[config.mk]
export PLATFORM = asap7
export DESIGN_NAME = mult_div_unit
export DESIGN_NICKNAME = d
export VERILOG_FILES = /design/src/rtl/multdiv_pkg.sv /design/src/rtl/mult_div_restoring_div_step.sv /design/src/rtl/mult_div_unit.sv
export SDC_FILE = /design/constraint.sdc
export NUM_CORES = 1
export LEC_CHECK = 0
export BUFFER_PORTS_ARGS = -buffer_cell BUFx2_ASAP7_75t_R
export CAP_MARGIN = 20
export CELL_PAD_IN_SITES_DETAIL_PLACEMENT = 0
export CELL_PAD_IN_SITES_GLOBAL_PLACEMENT = 1
export CORE_MARGIN = 3
export CORE_UTILIZATION = 50
export CORNER = BC
export CTS_CLUSTER_SIZE = 30
export DETAILED_ROUTE_END_ITERATION = 16
export GPL_TIMING_DRIVEN = 0
export PLACE_DENSITY = 0.81
export SLEW_MARGIN = 25
export SYNTH_ARGS = -nofsm -noshare
export SYNTH_HDL_FRONTEND = slang
export SYNTH_SLANG_ARGS = --single-unit
[constraint.sdc]
# times in ps, capacitances in fF
create_clock -name clock -period 620 [get_ports clock]
set_clock_uncertainty 15 [all_clocks]
set_input_delay 93 -clock clock [delete_from_list [all_inputs] [get_ports clock]]
set_output_delay 93 -clock clock [all_outputs]
set_load 5 [all_outputs]
[src/rtl/multdiv_pkg.sv]
// Shared types and sizing helpers for the multicycle multiply/divide unit.
package multdiv_pkg;

  typedef enum logic [1:0] {
    OP_MULT  = 2'b00,
    OP_DIV   = 2'b01,
    OP_MULTU = 2'b10,
    OP_DIVU  = 2'b11
  } op_t;

  typedef enum logic [1:0] {
    IDLE,
    MUL,
    DIV,
    DONE
  } state_t;

  // Step counter must reach WIDTH for the multiplier's WIDTH+1 Booth steps.
  function automatic int cnt_width(input int w);
    return $clog2(w + 2);
  endfunction

endpackage

[src/rtl/mult_div_restoring_div_step.sv]
// One restoring-division step: shift in a dividend bit, trial-subtract the divisor.
module restoring_div_step #(
  parameter int WIDTH = 32
) (
  input  logic [WIDTH-1:0] rem_in,
  input  logic             bit_in,
  input  logic [WIDTH-1:0] divisor,
  output logic [WIDTH-1:0] rem_out,
  output logic             q_bit
);

  logic [WIDTH:0] shifted;
  logic [WIDTH:0] trial;

  // rem_in < divisor, so shifted < 2*divisor and the trial MSB is a clean borrow flag.
  always_comb begin
    shifted = {rem_in, bit_in};
    trial   = shifted - {1'b0, divisor};
    q_bit   = ~trial[WIDTH];
    rem_out = q_bit ? trial[WIDTH-1:0] : shifted[WIDTH-1:0];
  end

endmodule

[src/rtl/mult_div_unit.sv]
// Multicycle MULT/DIV unit writing HI/LO; ops 10/11 (MULTU/DIVU) are legal only
// when MULTDIV_UNSIGNED_EN is defined, otherwise they raise illegal_op.
module mult_div_unit
  import multdiv_pkg::*;
#(
  parameter int WIDTH = 32
) (
  input  logic             clock,
  input  logic             reset,
  input  logic             start,
  input  logic [1:0]       op,
  input  logic [WIDTH-1:0] src_a,
  input  logic [WIDTH-1:0] src_b,
  output logic             busy,
  output logic             done,
  output logic             div_zero,
  output logic             illegal_op,
  output logic [WIDTH-1:0] hi,
  output logic [WIDTH-1:0] lo
);

  localparam int CW = cnt_width(WIDTH);
  localparam logic [CW-1:0] MUL_LAST = CW'(WIDTH);
  localparam logic [CW-1:0] DIV_LAST = CW'(WIDTH - 1);

  state_t              state;
  logic [CW-1:0]       cnt;
  logic [2*WIDTH+1:0]  prod;
  logic                qm1;
  logic [WIDTH:0]      mcand;
  logic [WIDTH-1:0]    rem, dvd, dvs;
  logic                neg_q, neg_r;

  op_t                 opc;
  logic                op_legal, op_signed, op_isdiv;
  logic [WIDTH-1:0]    a_mag, b_mag;
  logic [WIDTH:0]      upper, booth_sum;
  logic [2*WIDTH+1:0]  prod_nxt;
  logic [WIDTH-1:0]    rem_nxt, q_final, quot_s, rem_s;
  logic                q_bit;

  always_comb begin
    opc       = op_t'(op);
    op_signed = (opc == OP_MULT) || (opc == OP_DIV);
    op_isdiv  = (opc == OP_DIV) || (opc == OP_DIVU);
`ifdef MULTDIV_UNSIGNED_EN
    op_legal  = 1'b1;
`else
    op_legal  = op_signed;
`endif
    a_mag = (op_signed && src_a[WIDTH-1]) ? -src_a : src_a;
    b_mag = (op_signed && src_b[WIDTH-1]) ? -src_b : src_b;
  end

  // Radix-2 Booth step on {upper, lower, qm1}, followed by an arithmetic shift.
  always_comb begin
    upper = prod[2*WIDTH+1:WIDTH+1];
    case ({prod[0], qm1})
      2'b01:   booth_sum = upper + mcand;
      2'b10:   booth_sum = upper - mcand;
      default: booth_sum = upper;
    endcase
    prod_nxt = {booth_sum[WIDTH], booth_sum, prod[WIDTH:1]};
  end

  restoring_div_step #(.WIDTH(WIDTH)) u_div_step (
    .rem_in  (rem),
    .bit_in  (dvd[WIDTH-1]),
    .divisor (dvs),
    .rem_out (rem_nxt),
    .q_bit   (q_bit)
  );

  always_comb begin
    q_final = {dvd[WIDTH-2:0], q_bit};
    quot_s  = neg_q ? -q_final : q_final;
    rem_s   = neg_r ? -rem_nxt : rem_nxt;
  end

  always_ff @(posedge clock) begin
    if (reset) begin
      state      <= IDLE;
      cnt        <= '0;
      busy       <= 1'b0;
      done       <= 1'b0;
      div_zero   <= 1'b0;
      illegal_op <= 1'b0;
      hi         <= '0;
      lo         <= '0;
      prod       <= '0;
      qm1        <= 1'b0;
      mcand      <= '0;
      rem        <= '0;
      dvd        <= '0;
      dvs        <= '0;
      neg_q      <= 1'b0;
      neg_r      <= 1'b0;
    end else begin
      done       <= 1'b0;
      div_zero   <= 1'b0;
      illegal_op <= 1'b0;
      case (state)
        IDLE: begin
          if (start) begin
            if (!op_legal) begin
              illegal_op <= 1'b1;
            end else begin
              busy <= 1'b1;
              cnt  <= '0;
              if (op_isdiv) begin
                if (src_b == '0) begin
                  state    <= DONE;
                  done     <= 1'b1;
                  div_zero <= 1'b1;
                end else begin
                  state <= DIV;
                  rem   <= '0;
                  dvd   <= a_mag;
                  dvs   <= b_mag;
                  neg_q <= op_signed && (src_a[WIDTH-1] ^ src_b[WIDTH-1]);
                  neg_r <= op_signed && src_a[WIDTH-1];
                end
              end else begin
                state <= MUL;
                mcand <= {op_signed && src_a[WIDTH-1], src_a};
                prod  <= {{(WIDTH+1){1'b0}}, op_signed && src_b[WIDTH-1], src_b};
                qm1   <= 1'b0;
              end
            end
          end
        end
        MUL: begin
          prod <= prod_nxt;
          qm1  <= prod[0];
          cnt  <= cnt + CW'(1);
          if (cnt == MUL_LAST) begin
            state <= DONE;
            done  <= 1'b1;
            hi    <= prod_nxt[2*WIDTH-1:WIDTH];
            lo    <= prod_nxt[WIDTH-1:0];
          end
        end
        DIV: begin
          rem <= rem_nxt;
          dvd <= q_final;
          cnt <= cnt + CW'(1);
          if (cnt == DIV_LAST) begin
            state <= DONE;
            done  <= 1'b1;
            lo    <= quot_s;
            hi    <= rem_s;
          end
        end
        DONE: begin
          state <= IDLE;
          busy  <= 1'b0;
          cnt   <= '0;
        end
        default: state <= IDLE;
      endcase
    end
  end

endmodule

[asap7_excerpts/config.mk]
# From asap7/config.mk (excerpt)
# The design's config.mk overrides what is set with ?=.
export DONT_USE_CELLS          = *x1p*_ASAP7* *xp*_ASAP7*
export DONT_USE_CELLS          += SDF* ICG*
export PLACE_DENSITY ?= 0.60
export MIN_ROUTING_LAYER       ?= M2
export MIN_CLK_ROUTING_LAYER   ?= M4
export MAX_ROUTING_LAYER       ?= M7
[asap7_excerpts/tech.lef]
# From asap7/lef/asap7_tech_1x_201209.lef (excerpt)
LAYER M1
  TYPE ROUTING ;
  DIRECTION VERTICAL ;
  PITCH 0.036 ;
  WIDTH 0.018 ;
END M1
LAYER M2
  TYPE ROUTING ;
  DIRECTION HORIZONTAL ;
  WIDTH 0.018 ;
  PITCH 0.045 0.036 ;
END M2
LAYER M3
  TYPE ROUTING ;
  DIRECTION VERTICAL ;
  PITCH 0.036 ;
  WIDTH 0.018 ;
END M3
LAYER M4
  TYPE ROUTING ;
  DIRECTION HORIZONTAL ;
  PITCH 0.048 ;
  WIDTH 0.024 ;
END M4
LAYER M5
  TYPE ROUTING ;
  DIRECTION VERTICAL ;
  PITCH 0.048 ;
  WIDTH 0.024 ;
END M5
LAYER M6
  TYPE ROUTING ;
  DIRECTION HORIZONTAL ;
  PITCH 0.064 ;
  WIDTH 0.032 ;
END M6
LAYER M7
  TYPE ROUTING ;
  DIRECTION VERTICAL ;
  PITCH 0.064 ;
  WIDTH 0.032 ;
  TYPE ROUTING ;
  DIRECTION VERTICAL ;
END M7
# From asap7/lef/asap7sc7p5t_28_R_1x_220121a.lef (excerpt)
SITE asap7sc7p5t
  CLASS CORE ;
  SIZE 0.054 BY 0.270 ;
END asap7sc7p5t
[asap7_excerpts/setRC.tcl]
# From asap7/setRC.tcl (excerpt)
# Resistance in kohm and capacitance in fF, per um of wire. Final timing uses extracted values instead.
set_layer_rc -layer M2 -resistance 4.62311E-02 -capacitance 1.84542E-01
set_layer_rc -layer M3 -resistance 3.63251E-02 -capacitance 1.53955E-01
set_layer_rc -layer M4 -resistance 2.03083E-02 -capacitance 1.89434E-01
set_layer_rc -layer M5 -resistance 1.93005E-02 -capacitance 1.71593E-01
set_layer_rc -layer M6 -resistance 1.18619E-02 -capacitance 1.76146E-01
set_layer_rc -layer M7 -resistance 1.25311E-02 -capacitance 1.47030E-01
set_wire_rc -signal -resistance 3.23151E-02 -capacitance 1.73323E-01
set_wire_rc -clock -resistance 5.13971E-02 -capacitance 1.44549E-01
[asap7_excerpts/cells.lib]
/* An excerpt, not the whole library; the values are those that the flow read. It holds, for a
   selection of cell families, the type with the most total area after synthesis (run 1). Some cells
   of the worst setup path after layout (run 1) are included. Some of that path's arcs have their
   delay table, in full. Further tables are examples, with their first few index points only. All
   files have the units and conditions of the first. Everything else is left out. */
/* asap7/lib/NLDM/asap7sc7p5t_INVBUF_RVT_FF_nldm_220122.lib.gz */
library (asap7sc7p5t_INVBUF_RVT_FF_nldm_211120) {
  delay_model : table_lookup;
  capacitive_load_unit (1,ff);
  leakage_power_unit : "1pW";
  time_unit : "1ps";
  voltage_unit : "1V";
  nom_temperature : 0;
  nom_voltage : 0.77;
  operating_conditions (PVT_0P77V_0C) {
    process : 1;
    temperature : 0;
    voltage : 0.77;
  }
  lu_table_template (delay_template_7x7_x1) {
    variable_1 : input_net_transition;
    variable_2 : total_output_net_capacitance;
  }
  cell (BUFx4f_ASAP7_75t_R) {
    area : 0.11664;
    pin (Y) {
      direction : output;
      function : "A";
      max_capacitance : 184.32;
      timing () {
        related_pin : "A";
        timing_sense : positive_unate;
        timing_type : combinational;
        cell_fall (delay_template_7x7_x1) {
          index_1 ("5, 10, 20, 40, 80, 160, 320");
          index_2 ("2.88, 5.76, 11.52, 23.04, 46.08, 92.16, 184.32");
          values ( \
            "12.8191, 15.0062, 18.7808, 25.7411, 39.3084, 66.2967, 120.204", \
            "14.5053, 16.6978, 20.4654, 27.4395, 41.0018, 67.9863, 121.897", \
            "17.5658, 19.7144, 23.497, 30.4303, 44.0261, 70.997, 124.906", \
            "22.1217, 24.4244, 28.3201, 35.3996, 48.9658, 75.9369, 129.852", \
            "28.497, 30.9928, 35.071, 42.2038, 55.8164, 82.6524, 136.587", \
            "37.385, 40.1285, 44.4614, 51.7337, 65.3104, 92.2917, 146.166", \
            "50.1911, 53.2921, 58.1079, 65.806, 79.5884, 106.472, 160.174" \
          );
        }
      }
    }
    pin (A) {
      direction : input;
      capacitance : 1.08995;
      rise_capacitance : 1.08995;
      fall_capacitance : 1.08939;
    }
  }
}
/* asap7/lib/NLDM/asap7sc7p5t_OA_RVT_FF_nldm_211120.lib.gz */
library (asap7sc7p5t_OA_RVT_FF_nldm_211120) {
  cell (OA211x2_ASAP7_75t_R) {
    area : 0.11664;
    leakage_power () {
      value : 109.87;
    }
    pin (Y) {
      direction : output;
      function : "(A1 * B * C) + (A2 * B * C)";
      max_capacitance : 92.16;
    }
    pin (A1) {
      direction : input;
      capacitance : 0.541166;
      rise_capacitance : 0.536639;
      fall_capacitance : 0.541166;
    }
    pin (A2) {
      direction : input;
      capacitance : 0.570419;
      rise_capacitance : 0.570067;
      fall_capacitance : 0.570419;
    }
    pin (B) {
      direction : input;
      capacitance : 0.437017;
      rise_capacitance : 0.437017;
      fall_capacitance : 0.430291;
    }
    pin (C) {
      direction : input;
      capacitance : 0.447261;
      rise_capacitance : 0.447261;
      fall_capacitance : 0.439142;
    }
  }
}
/* asap7/lib/NLDM/asap7sc7p5t_SIMPLE_RVT_FF_nldm_211120.lib.gz */
library (asap7sc7p5t_SIMPLE_RVT_FF_nldm_250407) {
  lu_table_template (delay_template_7x7) {
    variable_1 : input_net_transition;
    variable_2 : total_output_net_capacitance;
  }
  power_lut_template (power_template_7x7) {
    variable_1 : input_transition_time;
    variable_2 : total_output_net_capacitance;
  }
  cell (AND2x2_ASAP7_75t_R) {
    area : 0.08748;
    cell_leakage_power : 91.3895;
    leakage_power () {
      value : 91.3895;
    }
    pin (Y) {
      direction : output;
      function : "(A * B)";
      max_capacitance : 92.16;
    }
    pin (A) {
      direction : input;
      capacitance : 0.565527;
      rise_capacitance : 0.565527;
      fall_capacitance : 0.554236;
    }
    pin (B) {
      direction : input;
      capacitance : 0.577011;
      rise_capacitance : 0.576139;
      fall_capacitance : 0.577011;
    }
  }
  cell (OR4x1_ASAP7_75t_R) {
    area : 0.10206;
    pin (Y) {
      direction : output;
      function : "(A) + (B) + (C) + (D)";
      max_capacitance : 46.08;
      timing () {
        related_pin : "D";
        timing_sense : positive_unate;
        timing_type : combinational;
        cell_fall (delay_template_7x7) {
          index_1 ("5, 10, 20, 40, 80, 160, 320");
          index_2 ("0.72, 1.44, 2.88, 5.76, 11.52, 23.04, 46.08");
          values ( \
            "25.4774, 28.3551, 33.0621, 40.9857, 55.1036, 82.0395, 135.341", \
            "26.2724, 29.148, 33.85, 41.7729, 55.8902, 82.8226, 136.125", \
            "27.7786, 30.6621, 35.3639, 43.2724, 57.4055, 84.3501, 137.654", \
            "30.1552, 33.0999, 37.8695, 45.8455, 59.9948, 86.9274, 140.229", \
            "33.5614, 36.5843, 41.473, 49.6212, 63.9987, 91.0379, 144.367", \
            "39.403, 42.5948, 47.7187, 56.1561, 70.6351, 97.8213, 151.307", \
            "50.4451, 53.9127, 59.4377, 68.282, 83.3181, 110.779, 164.325" \
          );
        }
      }
    }
    pin (A) {
      direction : input;
      capacitance : 0.65693;
      rise_capacitance : 0.65693;
      fall_capacitance : 0.65538;
    }
    pin (B) {
      direction : input;
      capacitance : 0.613645;
      rise_capacitance : 0.602144;
      fall_capacitance : 0.613645;
    }
    pin (C) {
      direction : input;
      capacitance : 0.612334;
      rise_capacitance : 0.599666;
      fall_capacitance : 0.612334;
    }
    pin (D) {
      direction : input;
      capacitance : 0.630443;
      rise_capacitance : 0.61667;
      fall_capacitance : 0.630443;
    }
  }
  cell (XNOR2x2_ASAP7_75t_R) {
    area : 0.16038;
    cell_leakage_power : 154.365;
    leakage_power () {
      value : 154.365;
    }
    pin (Y) {
      direction : output;
      function : "(A * B) + (!A * !B)";
      max_capacitance : 92.16;
      internal_power () {
        related_pin : "B";
        rise_power (power_template_7x7) {
          index_1 ("5, 10, 20");
          index_2 ("1.44, 2.88, 5.76");
          values ( \
            "1.28126, 1.30148, 1.31864", \
            "1.26902, 1.28803, 1.30624", \
            "1.2616, 1.28099, 1.29937" \
          );
        }
      }
    }
    pin (A) {
      direction : input;
      capacitance : 1.08224;
      rise_capacitance : 1.07583;
      fall_capacitance : 1.08224;
    }
    pin (B) {
      direction : input;
      capacitance : 1.01434;
      rise_capacitance : 1.01434;
      fall_capacitance : 0.918217;
    }
  }
}
/* asap7/lib/NLDM/asap7sc7p5t_SEQ_RVT_FF_nldm_220123.lib */
library (asap7sc7p5t_SEQ_RVT_FF_nldm_220123) {
  power_lut_template (passive_power_template_7x1) {
    variable_1 : input_transition_time;
  }
  cell (DFFHQNx1_ASAP7_75t_R) {
    area : 0.2916;
    leakage_power () {
      value : 150.698;
    }
    pin (QN) {
      direction : output;
      function : "IQN";
      max_capacitance : 46.08;
    }
    pin (CLK) {
      direction : input;
      capacitance : 0.52201;
      rise_capacitance : 0.517449;
      fall_capacitance : 0.52201;
      internal_power () {
        when : "(!D * !QN)";
        fall_power (passive_power_template_7x1) {
          index_1 ("5, 10, 20");
          values ( \
            "0.729938, 0.724046, 0.718802" \
          );
        }
      }
    }
    pin (D) {
      direction : input;
      capacitance : 0.62135;
      rise_capacitance : 0.62135;
      fall_capacitance : 0.619256;
    }
    ff (IQN,IQNN) {
      clocked_on : "CLK";
      next_state : "!D";
    }
  }
}
## After elaboration in Yosys (flattened, before gate mapping)

Cells that the tools add are included.

| storage, ports and cells | value |
|---|---|
| bits in registers | 274 |
| input bits | 69 |
| output and inout bits | 68 |

| operators by class | value |
|---|---|
| $add $sub $neg | 8 |
| equality and inequality tests | 16 |
| muxes and demuxes | 51 |
| bitwise operators | 6 |
| reductions and logical operators | 23 |

Operators with widths:

| kind | count |
|---|---|
| $mux 32 | 17 |
| $pmux 32 s2 | 4 |
| $mux 66 | 3 |
| $pmux 66 s2 | 1 |
| $neg 32->32 | 4 |
| $pmux 33 s2 | 1 |
| $add 33x33->33 | 1 |
| $sub 33x32->33 | 1 |
| $sub 33x33->33 | 1 |
| $logic_not 32->1 | 1 |
| $pmux 6 s3 | 1 |
| $ne 2x2->1 const B | 7 |
| $mux 1 | 13 |
| $mux 6 | 2 |
| $reduce_and 4->1 | 3 |
| $mux 2 | 5 |
| $reduce_and 5->1 | 2 |
| $eq 2x2->1 const B | 4 |
| $pmux 2 s4 | 1 |
| $reduce_bool 2->1 | 4 |
| $add 6x1->6 const B | 1 |
| $eq 2x1->1 const B | 3 |
| $eq 6x5->1 const B | 1 |
| $eq 6x6->1 const B | 1 |
| other kinds (11) | 22 |

## Longest topological paths before layout

Gate-level depths: netlist (run 1).

| logic depth | value |
|---|---|
| word-level depth | 9 |
| depth in mapped cells | 20 |
| mapped depth without buffers | 16 |

## Cells and area by module

A second synthesis (run 1) with hierarchy kept.

| second synthesis, totals | value |
|---|---|
| cell total of the unflattened synthesis | 2761 |
| area total of the unflattened synthesis | 341.814 um2 |

By module, submodules not included:

| module | times used | cells an instance | area an instance (um2) |
|---|---|---|---|
| mult_div_unit | 1 | 2305 | 291.644 |
| restoring_div_step | 1 | 456 | 50.170 |

## Worst setup path after synthesis (run 1)

No wires, ideal clock.

| timing | value |
|---|---|
| path type | input-to-reg |
| start | in src_b[4] |
| end | reg rem[26] |
| setup time | 15.0 ps |
| arrival | 514.9 ps |
| data required time | 590.0 ps |
| setup slack | 75.1 ps |
| cell stages on the path | 17 |
| cell sequence | OR5x1 OR4x1 OR5x1 OR3x1 OR5x1 OR3x1 OR2x2 OR3x1 OR3x1 OR3x1 BUFx3 AO21x1 BUFx6f BUFx6f BUFx4f OAI22x1 AND2x2 |

| on the way | value |
|---|---|
| word-level cells in the longest chain between the ends | 3 |

RTL lines:

| item | RTL line | RTL |
|---|---|---|
| start: declaration | mult_div_unit.sv:13 | `input logic [WIDTH-1:0] src_b,` |
| $logic_not 32->1 | mult_div_unit.sv:111 | `if (src_b == '0) begin` |
| $ne 2x2->1 (no source line) | -- |  |
| $reduce_and 5->1 (no source line) | -- |  |
| end signal: assignment | mult_div_unit.sv:144 | `rem <= rem_nxt;` |
| end: declaration | mult_div_unit.sv:31 | `logic [WIDTH-1:0] rem, dvd, dvs;` |

Every way passes these cells.
A chain may end at the register's enable or synchronous reset.

## Worst setup path after layout (run 1)

| timing | value |
|---|---|
| start | in src_b[3] |
| end | reg rem[26] |

Same word-level chain as after synthesis.

## The excerpt's cells in the synthesized netlist (run 1)

Cells by type:

| library cell | count | area of all instances (um2) |
|---|---|---|
| DFFHQNx1 | 273 | 79.607 |
| XNOR2x2 | 206 | 33.038 |
| OA211x2 | 211 | 24.611 |
| AND2x2 | 218 | 19.071 |
| OR4x1 | 35 | 3.572 |
| BUFx4f | 1 | 0.117 |
| types not in the excerpt (37) | 1825 | 180.398 |
| all cells | 2769 | 340.414 |

## Cell delays on the worst setup path of the routed design (run 1)

With extracted wires. A load is pins plus wire; the timer also models wire resistance, so a delay can differ from the table's value at that load.

| launch | value |
|---|---|
| path type | input-to-reg |
| input arrival | 93.0 ps |

Arcs:

| library cell | arc | edges | input wire delay (ps) | slew at the input (ps) | load (fF) | arc delay (ps) |
|---|---|---|---|---|---|---|
| BUFx2 | A -> Y | fall -> fall | 0.1 | 0.3 | 4.10 | 15.5 |
| OR5x1 | D -> Y | fall -> fall | 0.4 | 14.2 | 3.05 | 41.3 |
| OR4x1 | D -> Y | fall -> fall | 0.3 | 24.0 | 3.85 | 38.2 |
| OR5x1 | E -> Y | fall -> fall | 0.8 | 26.9 | 2.67 | 42.1 |
| OR3x1 | C -> Y | fall -> fall | 0.2 | 22.1 | 3.26 | 30.3 |
| OR5x1 | E -> Y | fall -> fall | 0.2 | 21.6 | 2.80 | 41.8 |
| OR3x1 | C -> Y | fall -> fall | 0.3 | 22.7 | 1.95 | 26.7 |
| OR2x2 | B -> Y | fall -> fall | 0.1 | 15.1 | 2.69 | 21.3 |
| OR3x1 | C -> Y | fall -> fall | 0.1 | 11.3 | 5.48 | 34.2 |
| OR3x1 | C -> Y | fall -> fall | 0.3 | 32.6 | 4.12 | 33.6 |
| OR3x1 | C -> Y | fall -> fall | 0.8 | 26.9 | 0.74 | 23.3 |
| BUFx3 | A -> Y | fall -> fall | 0.1 | 8.9 | 7.24 | 18.5 |
| AO21x1 | A2 -> Y | fall -> fall | 1.2 | 16.5 | 1.35 | 18.5 |
| BUFx6f | A -> Y | fall -> fall | 0.0 | 10.4 | 8.63 | 15.9 |
| BUFx6f | A -> Y | fall -> fall | 1.8 | 12.9 | 6.90 | 16.1 |
| BUFx4f | A -> Y | fall -> fall | 0.5 | 10.0 | 15.47 | 21.3 |
| OAI22x1 | A2 -> Y | fall -> rise | 5.6 | 29.5 | 0.65 | 12.3 |
| AND2x2 | B -> Y | rise -> rise | 0.0 | 19.0 | 0.69 | 17.1 |

| end of the path | value |
|---|---|
| arrival | 573.8 ps |
| data required time | 662.8 ps |
| setup slack | 89.0 ps |

==> results of run 1 <==
[worst max path at each step]
stage                         from              endpoint  slack [ps]  cells past startpoint
after floorplan           src_b[4]  rem[26]$_SDFFE_PP0P_          75                     17
after global placement    src_b[3]  rem[26]$_SDFFE_PP0P_          27                     18
after detailed placement  src_b[3]  rem[26]$_SDFFE_PP0P_          24                     18
after CTS                 src_b[3]  rem[29]$_SDFFE_PP0P_          99                     18
after global routing      src_b[3]  rem[29]$_SDFFE_PP0P_          81                     18
final                     src_b[3]  rem[26]$_SDFFE_PP0P_          89                     18
[through the flow]
step	cells	worst slack [ps]	instance area, sq um
floorplan	2769	75.1	340
global placement	3141	26.7	357
detailed placement	3141	23.6	357
CTS	3170	98.7	365
global route	3170	81.3	365
finish	3170	89.0	365
[Yosys cell counts, drive strengths merged, types with 38 or more instances]
cell type,n
DFFHQN,273
AND2,218
OA211,211
XNOR2,206
BUF,204
NAND2,204
AO21,197
INV,194
OA21,131
AND3,117
OR3,104
AOI211,84
NOR2,68
AOI21,58
OR2,56
XOR2,54
AND4,53
OAI21,51
AO32,43
OAI22,38
[state kept, by name, indices dropped and copies added, names as in the netlist]
signal	flops
prod	65
mcand	33
dvd	32
dvs	32
hi	32
lo	32
rem	32
cnt	6
state	2
busy	1
div_zero	1
done	1
illegal_op	1
neg_q	1
neg_r	1
qm1	1
[layer usage]
| layer | global-route usage [%] | share of wire, % | vias to the layer above |
|---|---|---|---|
| M7 | 0 | 0 | - |
| M6 | 0 | 0.018 | 0 |
| M5 | 2.60 | 3.3 | 6 |
| M4 | 4.58 | 14 | 241 |
| M3 | 24.1 | 47 | 2239 |
| M2 | 27.9 | 36 | 15852 |
| M1 | - | - | 10204 |
[layout make-up]
type	instances	area, sq um	area share, %
inverter	194	8.49	2.32
sequential	273	79.6	21.8
clock buffer	23	6.68	1.83
clock inverter	6	1.27	0.347
multi-input combinational	2098	237	65.0
buffer	204	15.2	4.17
timing repair buffer	134	9.77	2.68
tap	238	6.94	1.90
[critical path: stages]
cell	delay, ps
BUFx2	15
OR5x1	41
OR4x1	38
OR5x1	42
OR3x1	30
OR5x1	42
OR3x1	27
OR2x2	21
OR3x1	34
OR3x1	34
OR3x1	23
BUFx3	18
AO21x1	18
BUFx6f	16
BUFx6f	16
BUFx4f	21
OAI22x1	12
AND2x2	17
[cells by family (layout without fill, tap and decap cells)]
group	after synthesis	after routing	share of synthesized area [%]
DFF	273	273	23.4
buffers and inverters	398	561	6.96
xor gates and xnor gates	260	260	12.2
adders and majority gates	26	26	1.05
AOI/OAI and AO/OA	904	904	31.9
and+or+nand+nor	908	908	24.5
==> results.toml, run 1 <==
[clock_network]
path_clk_slew_ps = 15
postCtsSetupRepairBufs = 0
clock_latency_ps = 68
cts_tree = "done"
htreeDepth = 1
tritoncts.num_buffers = 17
cts_hold_buf = 0
cts_buffer_depth = 3
cts_resized = 0
cts.sinks = 273
cts_root_buffer = "BUFx8"

[detailed_routing]
num_vias = 28542
vias_per_cell = 9.00
postRouteAntennaNets = 0
post_drt_wl_per_cell_um = 3.49
drt-total-wl_mm = 11.1
dr.first_iter.drc_count = 704
drc = 0
drt_first_pass_iters = 4
wl_m4_mm = 1.60
wl_m2_mm = 3.93
wl_m3_mm = 5.15

[worst_setup_path]
path_max_fanout = 10
r2r_slack_ps = 114
required_ps = 663
worstPathArrival_ps = 574
critical_path_class = "in2reg"
r2r_cells = 19
end_kind = "flip-flop"
worstSetupStartpointType = "input port"
r2r_start = "rem[18]$_SDFFE_PP0P_"
r2r-end = "hi[13]$_SDFFE_PP0P_"

[sta]
post-route-period-util_pct = 85.6
max_slew.worst_pin.slew_ps = 64.4
setup_viol = 0
slew_violations = 0
rsz0062_at_grt = "false"
relSlewSlack_pct = 79.9
max_freq_mhz = 1880
tns_ps = 0
fin_hold_ws_ps = 25.9
finalHoldViolCount = 0
fin_crit_ps = 531

[yosys]
synth_area_sq_um = 340
postSynthAreaPerCell_sq_um = 0.123
ys_ff_latch = 273
synth_cells = 2769
async_flop_share_pct = 0
yosysUniqueCellTypes = 43
synth_nets = 2840
synth_top_flop_cell = "DFFHQNx1"
synth.yosys.seq_area_share_pct = 23.4
ys_warn_count = 1
synth_area_leader_cell = "DFFHQNx1"
synth_top_area_share_pct = 23.4
synth.area.top_cells = "DFFHQNx1 23%, XNOR2x2 9.7%, OA211x2 7.2%"

[finish]
fin_nets = 2993
finish.utilization_pct = 54.7
layout_commonest_cell = "BUFx2"
drive_gt1_share_pct = 44.5
fill_cells = 3640
n_antenna_cell = 0
final_cell_mix = "327 x BUFx2, 273 x DFFHQNx1, 218 x AND2x2"
area_growth_pct = 7.24

[worst_hold_path]
hold_depth = 1
min_to = "lo[24]$_SDFFE_PP0P_"
hold_class = "reg2reg"
holdCritStartpoint = "lo[24]$_SDFFE_PP0P_"

[grt]
grt_pass1_wl_mm = 15.6
grt_usage_pct = 12.2
grt_pass1_vias = 24854
grt_max_degree = 25
grt.overflow.total = 0

[run_status]
status = "finished clean"

[place]
portBuffers = 134
finalWeightedCongestion = 0.657
dp_hpwl_mm = 9.09

[floorplanning]
initial_core_util_pct = 51.0
num_rows = 95
ioPinCount = 137
core_area_sq_um = 668
fp.dieH_um = 32.1
die_x_um = 32.1
dieArea_sq_um = 1030

[run]
cap_violations = 0
Power of run 1 is left out: the tool's default activity adds up to more than one toggle a clock period on the data nets, which glitch-free logic cannot reach.
==> run 2, diff against run 1 <==
CORE_UTILIZATION = 40   (was 50)
PLACE_DENSITY = 0.67   (was 0.81)
==> run 2 against run 1 <==
Core utilization fell by 11 points. Global-route usage fell by 1.0 points. Die area rose by 20%. Sequential cell count did not move. Worst hold slack got worse by 0.073 ps. Setup slack got worse by 10 ps. Critical path type unchanged.
==> results.toml, run 2 (synthesis gave the netlist of run 1 again) <==
[sta]
rsz0062_at_grt = "false"
finalHoldViolCount = 0
post-route-period-util_pct = 87.3
fin_hold_ws_ps = 25.8
tns_ps = 0
relSlewSlack_pct = 75.1
setup_viol = 0
fin_crit_ps = 541
slew_violations = 0
max_freq_mhz = 1850
max_slew.worst_pin.slew_ps = 79.6

[finish]
finish.utilization_pct = 43.5
final_cell_count_no_fill = 3202
drive_gt1_share_pct = 44.5
largestRegisters = "prod: 65 flops, mcand: 33 flops"
area_growth_pct = 7.43
layout_commonest_cell = "BUFx2"
largest-register = "prod"
n_antenna_cell = 0
final_cell_mix = "329 x BUFx2, 273 x DFFHQNx1, 218 x AND2x2"
largest_register_ffs = 65
fin_nets = 2994

[worst_setup_path]
worstPathArrival_ps = 592
max_stage_delay_ps = 42
end_kind = "flip-flop"
critical_path_class = "in2reg"
worstSetupStartpointType = "input port"
required_ps = 671
crit_slowest_cell = "OR5x1"
path_cells = "BUFx2 -> OR5x1 -> OR4x1 -> OR5x1 -> OR3x1 -> OR5x1 -> OR3x1 -> OR2x2 -> OR3x1 -> OR3x1 -> OR3x1 -> BUFx3 -> NAND2x1 -> BUFx3 -> NAND2x1 -> OA211x2"
crit_top_cell = "OR3x1"
crit_buf_inv = 3
path_max_fanout = 10
cp_top_family = "simple AND/OR/NAND/NOR gates"

[floorplanning]
core_area_sq_um = 841
fp.dieH_um = 35.2
die_x_um = 35.2
num_rows = 107
initial_core_util_pct = 40.5
dieArea_sq_um = 1240
ioPinCount = 137

[detailed_routing]
drt-total-wl_mm = 12.1
dr.first_iter.drc_count = 670
wl_m3_mm = 5.56
drt_first_pass_iters = 4
wl_m4_mm = 1.46
postRouteAntennaNets = 0
vias_per_cell = 9.05
num_vias = 28972
wl_m2_mm = 4.80
drc = 0
post_drt_wl_per_cell_um = 3.78

[place]
dp.cells = 3171
finalWeightedCongestion = 0.626
dp_hpwl_mm = 9.95
portBuffers = 134

[clock_network]
htreeDepth = 1
cts_buffer_depth = 3
path_clk_slew_ps = 12
cts_tree = "done"
cts_root_buffer = "BUFx8"
cts_hold_buf = 0
cts.sinks = 273
cts_resized = 0
clock_latency_ps = 73
tritoncts.num_buffers = 18
postCtsSetupRepairBufs = 0

[grt]
grt_pass1_vias = 24414
grt_pass1_wl_mm = 16.7
grt_usage_pct = 11.1
grt.overflow.total = 0
grt_max_degree = 24

[worst_hold_path]
hold_class = "reg2reg"

[run]
cap_violations = 0

[run_status]
status = "finished clean"
run 2: cell count changes in the layout (fill, tap and decap cells not counted), sizes merged:
| cell | change |
|---|---|
| BUF | +1 |
| INV | +1 |
run 2: path summary, 6_finish.rpt:
path	from	end	slack, ps	cells after the start
setup reg to reg	dvs[0]$_SDFFE_PP0P_	lo[30]$_SDFFE_PP0P_	96	18
hold reg to reg	lo[6]$_SDFFE_PP0P_	lo[6]$_SDFFE_PP0P_	26	1
hold / removal	lo[6]$_SDFFE_PP0P_	lo[6]$_SDFFE_PP0P_	26	1
setup / recovery	src_b[3]	dvs[7]$_SDFFE_PP0P_	79	16
run 2: through the flow:
| step | cell area, sq um | setup slack [ps] |
|---|---|---|
| detailed placement | 358 | 7.30 |
| floorplan | 340 | 75.1 |
| global route | 366 | 68.1 |
| CTS | 366 | 87.4 |
| finish | 366 | 78.8 |
| global placement | 358 | 9.65 |
run 2: cell type report:
class,instances,area (sq um)
Inverter,194,8.49
Multi-Input combinational cell,2098,237
Tap cell,268,7.81
Clock inverter,7,1.41
Timing Repair Buffer,134,9.77
Buffer,204,15.2
Sequential cell,273,79.6
Fill cell,4383,475
Clock buffer,24,6.30
run 2: per-layer routing:
metal / global-route usage, % / vias up / part of all wire, %
M1: - / 10207 / -
M4: 3.82 / 196 / 12
M7: 0 / - / 0
M5: 1.76 / 0 / 2.5
M2: 26.6 / 16451 / 40
M6: 0 / 0 / 0
M3: 21.8 / 2118 / 46
run 2: worst register-to-register path: stages (launching register included):
cell,delay [ps]
DFFHQNx1,43
INVx1,19
AND2x2,21
FAx1,20
MAJx2,29
OA211x2,24
AO221x1,27
AND3x1,15
BUFx2,23
OAI21x1,25
AO21x1,25
BUFx2,29
AND4x1,49
AND5x1,44
AO21x1,28
OAI21x1,17
OR3x1,22
OA211x2,29
AOI21x1,10
Power of run 2 is left out for the same reason.
